--- config.mk ---
export PLATFORM = asap7
export DESIGN_NAME = clkgen_multi
export DESIGN_NICKNAME = d
export VERILOG_FILES = /design/src/rtl/clkgen_multi.sv
export SDC_FILE = /design/constraint.sdc
export NUM_CORES = 1
export LEC_CHECK = 0
export ABC_AREA = 1
export BUFFER_PORTS_ARGS = -buffer_cell BUFx2_ASAP7_75t_R
export CORE_MARGIN = 1
export CORE_UTILIZATION = 30
export CORNER = TC
export CTS_CLUSTER_DIAMETER = 5
export DETAILED_ROUTE_END_ITERATION = 12
export GPL_TIMING_DRIVEN = 0
export PLACE_DENSITY = 0.57
export SLEW_MARGIN = 15
export SYNTH_ARGS = -nofsm -noshare
export SYNTH_HDL_FRONTEND = slang
export SYNTH_SLANG_ARGS = --single-unit
--- constraint.sdc ---
# times in ps, capacitances in fF
create_clock -name clock -period 470 [get_ports clock]
set_input_delay 47 -clock clock [delete_from_list [all_inputs] [get_ports clock]]
set_output_delay 47 -clock clock [all_outputs]
set_load 1 [all_outputs]
--- src/rtl/clkgen_multi.sv ---
// clkgen_multi: NUM_CH programmable clock-enable / waveform generators.
// Shared config port with per-channel shadow registers applied at period wrap.

module clkgen_ch #(
    parameter int CNT_W      = 8,
    parameter int DEF_PERIOD = 2,
    parameter int DEF_HIGH   = 1
) (
    input  logic             clock,
    input  logic             reset,
    input  logic             enable,
    input  logic             ld,
    input  logic [CNT_W-1:0] ld_period,
    input  logic [CNT_W-1:0] ld_high,
    output logic             pending,
    output logic             wave,
    output logic             rise,
    output logic             fall
);

    typedef enum logic {
        IDLE,
        RUN
    } state_t;

    localparam logic [CNT_W-1:0] ZERO  = '0;
    localparam logic [CNT_W-1:0] ONE   = CNT_W'(1);
    localparam logic [CNT_W-1:0] DPER  = CNT_W'(DEF_PERIOD);
    localparam logic [CNT_W-1:0] DHIGH = CNT_W'(DEF_HIGH);

    state_t           state_q, state_d;
    logic [CNT_W-1:0] cnt_q, cnt_d;
    logic [CNT_W-1:0] per_q, per_d;
    logic [CNT_W-1:0] high_q, high_d;
    logic [CNT_W-1:0] shp_q, shp_d;
    logic [CNT_W-1:0] shh_q, shh_d;
    logic             pend_q, pend_d;
    logic             wave_q, wave_d;
    logic             rise_q, rise_d;
    logic             fall_q, fall_d;
    logic             wrap;

    always_ff @(posedge clock) begin
        if (reset) begin
            state_q <= IDLE;
            cnt_q   <= ZERO;
            per_q   <= DPER;
            high_q  <= DHIGH;
            shp_q   <= DPER;
            shh_q   <= DHIGH;
            pend_q  <= 1'b0;
            wave_q  <= 1'b0;
            rise_q  <= 1'b0;
            fall_q  <= 1'b0;
        end else begin
            state_q <= state_d;
            cnt_q   <= cnt_d;
            per_q   <= per_d;
            high_q  <= high_d;
            shp_q   <= shp_d;
            shh_q   <= shh_d;
            pend_q  <= pend_d;
            wave_q  <= wave_d;
            rise_q  <= rise_d;
            fall_q  <= fall_d;
        end
    end

    assign wrap = (cnt_q == per_q - ONE);

    always_comb begin
        state_d = state_q;
        cnt_d   = cnt_q;
        per_d   = per_q;
        high_d  = high_q;
        shp_d   = shp_q;
        shh_d   = shh_q;
        pend_d  = pend_q;
        wave_d  = 1'b0;
        case (state_q)
            IDLE: begin
                cnt_d = ZERO;
                if (pend_q) begin
                    per_d  = shp_q;
                    high_d = shh_q;
                    pend_d = 1'b0;
                end
                if (enable) state_d = RUN;
            end
            RUN: begin
                if (!enable) begin
                    // Output drops right away; any shadow applies once IDLE.
                    state_d = IDLE;
                    cnt_d   = ZERO;
                end else begin
                    wave_d = (cnt_q < high_q);
                    if (wrap) begin
                        cnt_d = ZERO;
                        if (pend_q) begin
                            per_d  = shp_q;
                            high_d = shh_q;
                            pend_d = 1'b0;
                        end
                    end else begin
                        cnt_d = cnt_q + ONE;
                    end
                end
            end
        endcase
        // A load is only granted while no shadow is pending.
        if (ld) begin
            pend_d = 1'b1;
            shp_d  = ld_period;
            shh_d  = ld_high;
        end
        rise_d = wave_d && !wave_q;
        fall_d = !wave_d && wave_q;
    end

    assign pending = pend_q;
    assign wave    = wave_q;
    assign rise    = rise_q;
    assign fall    = fall_q;

endmodule

module clkgen_multi #(
    parameter int NUM_CH     = 4,
    parameter int CNT_W      = 8,
    parameter int DEF_PERIOD = 2,
    parameter int DEF_HIGH   = 1,
    localparam int CH_W      = (NUM_CH > 1) ? $clog2(NUM_CH) : 1
) (
    input  logic              clock,
    input  logic              reset,
    input  logic [NUM_CH-1:0] enable,
    input  logic              cfg_valid,
    output logic              cfg_ready,
    input  logic [CH_W-1:0]   cfg_ch,
    input  logic [CNT_W-1:0]  cfg_period,
    input  logic [CNT_W-1:0]  cfg_high,
    output logic              cfg_err,
    output logic [NUM_CH-1:0] wave_out,
    output logic [NUM_CH-1:0] rise_pulse,
    output logic [NUM_CH-1:0] fall_pulse
);

    logic [NUM_CH-1:0] pend;
    logic              ch_ok;
    logic              sel_pend;
    logic              bad;
    logic              hs;
    logic              err_q;

    assign ch_ok    = (int'(cfg_ch) < NUM_CH);
    assign sel_pend = ch_ok ? pend[cfg_ch] : 1'b0;
    assign bad      = (cfg_period < CNT_W'(2))
                   || (cfg_high > cfg_period)
                   || !ch_ok;
    assign cfg_ready = !reset && !sel_pend;
    assign hs        = cfg_valid && cfg_ready;

    // Rejected requests still complete the handshake; only the pulse reports them.
    always_ff @(posedge clock) begin
        if (reset) err_q <= 1'b0;
        else       err_q <= hs && bad;
    end

    assign cfg_err = err_q;

    for (genvar i = 0; i < NUM_CH; i++) begin : g_ch
        logic ld;
        assign ld = hs && !bad && (int'(cfg_ch) == i);

        clkgen_ch #(
            .CNT_W      (CNT_W),
            .DEF_PERIOD (DEF_PERIOD),
            .DEF_HIGH   (DEF_HIGH)
        ) u_ch (
            .clock     (clock),
            .reset     (reset),
            .enable    (enable[i]),
            .ld        (ld),
            .ld_period (cfg_period),
            .ld_high   (cfg_high),
            .pending   (pend[i]),
            .wave      (wave_out[i]),
            .rise      (rise_pulse[i]),
            .fall      (fall_pulse[i])
        );
    end

endmodule

Word level (Yosys, flattened, before mapping) --
Index checks and enable logic that the tools add are counted.
Storage, ports and cells: bits in registers 181, logic and storage cells 194
Operators by class: $add $sub $neg 8, magnitude comparators 7, eq/ne operators 23, muxes and demuxes 74, bitwise operators 4, reductions and logical operators 37
Operators with widths (count):
- $mux 8 | 32
- $pmux 8 s2 | 12
- $add 8x1->8 const B | 4
- $eq 8x8->1 | 4
- $lt 8x8->1 | 4
- $sub 8x1->8 const B | 4
- $mux 1 | 25
- $ne 3x3->1 const B | 8
- $logic_and 1x1->1 | 16
- $ne 2x2->1 const B | 8
- $reduce_and 2->1 | 8
- $logic_not 1->1 | 11
- $gt 8x8->1 | 1
- $lt 8x2->1 const B | 1
- $pmux 1 s2 | 4
- $eq 2x2->1 const B | 2
- $not 1->1 | 4
- $lt 2x3->1 const B | 1
- $bmux 1 s2 | 1
- $eq 2x1->1 const B | 1
- $logic_not 2->1 | 1
- $logic_or 1x1->1 | 1

Longest topological paths before layout --
depth in word-level cells 9, mapped depth 13, depth with buffers taken out 12

By module --
A second synthesis with hierarchy kept.
Second synthesis, totals: cell total of the unflattened synthesis 1282, area total of the unflattened synthesis 164.462 um^2
By module, submodules not included:
- clkgen_ch | instances 4, cells each 301, area an instance 39.118 um^2, sequential area each 13.122 um^2
- clkgen_multi | instances 1, cells each 78, area an instance 7.990 um^2, sequential area each 0.292 um^2

Least setup slack after synthesis --
OpenSTA, ideal clock, no wires.
path kind register -> register, start point register g_ch[1].u_ch.per_q[1], end point register g_ch[1].u_ch.per_q[2], setup time 21.5 ps, arrival 327.7 ps, required time 448.5 ps, slack 120.8 ps, cell stages (with the launch flop) 13, path buffers 1, clock period less this slack 349.2 ps, cells stage by stage DFFHQNx1 NAND2x2 NOR2x1 INVx2 NAND2x1 XOR2x2 NOR2x2 NAND3x1 NOR2x1 AOI21x1 BUFx6f OAI21x1 AOI21x1
Between the ends: word-level cells in the longest chain between the ends 4
Ends and longest elaborated chain:
- start: declaration | line 33 | logic [CNT_W-1:0] per_q, per_d;
- start signal: assignment | line 58 | per_q <= per_d;
- $sub 8x1->8 | line 69 | assign wrap = (cnt_q == per_q - ONE);
- $eq 8x8->1 | line 69
- $ne 2x2->1 (no line)
- $reduce_and 2->1 (no line)
No other way between the ends. A chain may end at the register's enable or synchronous reset.

Worst setup path in the final report --
start point register g_ch[1].u_ch.per_q[1], end point register g_ch[1].u_ch.per_q[3]
The elaborated chain is that of the path after synthesis.

==> key figures <==
Status
  – Status: complete, no violations

Clock tree
  – CTS Buffer Depth: 2
  – Clk sinks: between 150 and 200
  – CTS tree: built
  – H-tree level count: 4
  – Post-CTS Setup Bufs: 0
  – Reg clk slew, reported paths: between 15 and 20 ps
  – Post-CTS sizing: 0
  – Cts bufs inserted: 17
  – Clk root buf: BUFx8
  – Skew-Pair Late Insertion Delay: 82 ps

Timing
  – F_max: approximately 2600 MHz
  – Fin crit period: roughly 380 ps
  – TNS Setup: 0 ps
  – Fin. max-slew vios: 0
  – Clock Skew: 7.06 ps
  – Relative slew slack: 0.672
  – Final setup viols: 0
  – RSZ-0062 raised after global routing: no
  – Slew @ Worst Pin: ~110 ps
  – Final period utilization: 0.811
  – Final Hold Fails: 0

Power
  – Pwr per Cell Area: 6590 nW/µm²
  – IR drop worst, VDD: about 2.3 mV
  – Switching share of power: 0.234
  – Gate power share: 0.082
  – Pleak: 163 nW
  – Int Pwr: 0.874 mW
  – Share of total power in the clock network: 0.508
  – Net Switching: around 0.27 mW
  – Reg power frac: 0.410

Logic synthesis
  – Post-synthesis xor/xnor area fraction: 0.0326
  – Yosys reg bits: between 150 and 200
  – Post-Syn Nets: roughly 1,300
  – Post-synthesis compound-gate area fraction: 0.253
  – Simple-gate portion of the synthesized area: 0.261
  – Largest family of logic cells by synthesized area: simple AND/OR/NAND/NOR gates
  – Post-Syn Area: about 160 µm²
  – Adder-cell area share of the yosys netlist: 0.00750
  – Sequential area share after synthesis: 0.335
  – Cells after Synth: between 1,000 and 1,500
  – Post-Syn Area per Cell: 0.122 µm²
  – Synth top area share: 0.335
  – Synth top area cells: DFFHQNx1, AOI21x1, OAI21x1, NAND2x1, INVx1
  – Top FF cell, synth: DFFHQNx1
  – Most area-hungry cell type in the Yosys netlist: DFFHQNx1
  – Yosys cell types: 32
  – Yosys warning count: 1
  – Fraction of registers with async set/reset: 0

Final layout
  – FF+latch area: about 53 µm²
  – Post-Layout Cell Count: ~1,500
  – Fillers: 2,423
  – Diode count: 0
  – Multi-input combinational cell area: 87.3 µm²
  – Share of cells above drive strength 1: 0.184
  – Most frequent cells in the layout: INVx1, NAND2x1, DFFHQNx1
  – Layout Nets: 1,366
  – Most common cell after layout, fill and taps aside: INVx1
  – Syn-to-layout area delta: 10.0%

Worst setup path
  – Crit path max fanout: 10
  – CP Launch Type: flop
  – Crit Path Class: flop to flop
  – WP buf/inv: 2
  – Worst path depth: 12
  – Worst path top cell family by delay: simple AND/OR/NAND/NOR gates
  – Critical Path End Type: flop
  – R2R cell count: 12
  – Crit path max-delay cell type: DFFHQNx1
  – CP cell instances: NAND2x2 > NOR2x1 > INVx2 > NAND2x1 > XOR2x2 > NOR2x2 > NAND3x1 > NOR2x1 > AOI21x1 > BUFx6f > OAI21x1 > AOI21x1
  – Worst EP required: 533 ps
  – Slowest stage delay, CP: 72 ps
  – Arr. time, crit path: 444 ps

Hold path
  – Hold Path Depth: 3
  – Tightest Hold Check Type: primary input to flop

Global routing
  – First-pass GRT wire length: just under 5000 µm
  – Gr usage total: 0.0618
  – Vias in the first global route: ~9,300
  – Congestion Overflow GR: 0
  – Largest net degree at the start of global routing: 17

Placement
  – Inst Count DP: between 1,000 and 1,500
  – Final Wtd Congestion: between 0.5 and 0.6
  – Post-DP HPWL: about 2300 µm
  – PortBufs: 23

Route
  – Post-Route WL: between 3000 and 4000 µm
  – Routed length on M2: between 1000 and 1500 µm
  – DR WL M4: 124 µm
  – Highest metal used: M5
  – M3 WL: roughly 1500 µm
  – Via count: 9,830
  – Drt initial violations: approximately 180
  – WL/cell: 2.00 µm
  – DRC: 0
  – Via-per-instance ratio: about 6.5
  – Pre-antenna DRT Iters: 4
  – ANT nets after route: 0

Floorplan
  – Starting Density: 0.304
  – # rows: 84
  – Core area: 518 µm²
  – Die width: approximately 25 µm
  – Die height: ~25 µm
  – Io pins: 39
  – Die area: 620 µm²

Run
  – Max cap viols: 0
## Yosys cell counts, types with 10 or more instances
library cell / number
NAND3x1: 45
OA21x2: 12
XNOR2x2: 13
AOI21x1: 152
AO21x1: 10
BUFx3: 13
NOR2x1: 83
AND3x1: 39
DFFHQNx1: 181
NAND2x1: 187
INVx1: 222
BUFx2: 57
XOR2x2: 19
OAI21x1: 150
NOR3x1: 12
AND2x2: 23
## worst paths after layout
check / slack, ps / to / from
worst min register to register: 55 / g_ch[2].u_ch.rise / g_ch[2].u_ch.wave
worst max register to register: 89 / g_ch[1].u_ch.per_q[3] / g_ch[1].u_ch.per_q[1]
worst max-delay path: 89 / g_ch[1].u_ch.per_q[3] / g_ch[1].u_ch.per_q[1]
worst min-delay path: 3 / g_ch[0].u_ch.state_q / enable[0]
## power groups by stage
stage	registers, mW	clock network (mW)	logic [mW]
6_report	0.469	0.580	0.0934
5_1_grt	0.468	0.601	0.0984
4_1_cts	0.469	0.586	0.0943
3_5_place_dp	0.482	0	0.0930
3_3_place_gp	0.482	0	0.0925
2_1_floorplan	0.482	0	0.0762
## flip-flops by register name, summed over array words and instances, names as in the netlist
register	cells
cfg_err	1
g_ch.u_ch.cnt_q	32
g_ch.u_ch.fall	4
g_ch.u_ch.high_q	32
g_ch.u_ch.pending	4
g_ch.u_ch.per_q	32
g_ch.u_ch.rise	4
g_ch.u_ch.shh_q	32
g_ch.u_ch.shp_q	32
g_ch.u_ch.state_q	4
g_ch.u_ch.wave	4
## layer usage
metal	vias to the layer above	track usage
M1	4151	-
M2	5408	0.147
M3	229	0.126
M4	42	0.0112
M5	0	0.0162
M6	0	0
M7	-	0
## cell type report
class	count	area share
Inverter	231	0.0592
Timing Repair Buffer	31	0.0130
Tap cell	168	0.0283
Buffer	83	0.0408
Sequential cell	181	0.305
Clock buffer	28	0.0478
Multi-Input combinational cell	796	0.504
Clock inverter	4	0.00219
## worst min-delay path, cell delays in order
cell and delay (ps):
BUFx2 21, INVx1 15, NOR2x1 10
## per-stage QoR
| stage | utilization | hold slack, ps | power, mW | setup WS, ps | area [µm²] |
|---|---|---|---|---|---|
| floorplan | - | 55.5 | 0.558 | 121 | 157 |
| detailed placement | 0.317 | 59.4 | 0.575 | 90.2 | 164 |
| CTS | 0.334 | 0.0456 | 1.15 | 87.5 | 173 |
| finish | 0.334 | 3.19 | 1.14 | 88.9 | 173 |
| global placement | 0.317 | 59.0 | 0.575 | 92.7 | 164 |
| global route | 0.334 | 0.996 | 1.17 | 71.7 | 173 |
## repair_timing
action / CTS / global route
hold buffers: 8 / 0
setup endpoints to repair: 0 / 0
hold endpoints to repair: 16 / 0
## cell families (layout without fill, tap and decap cells)
logic type | Yosys count | after routing
simple gates | 412 | 412
fa+ha+maj | 9 | 9
buf+inv | 314 | 377
flops | 181 | 181
compound gates | 343 | 343
xor+xnor | 32 | 32
Note: power is estimated with default switching activity, not from simulation.
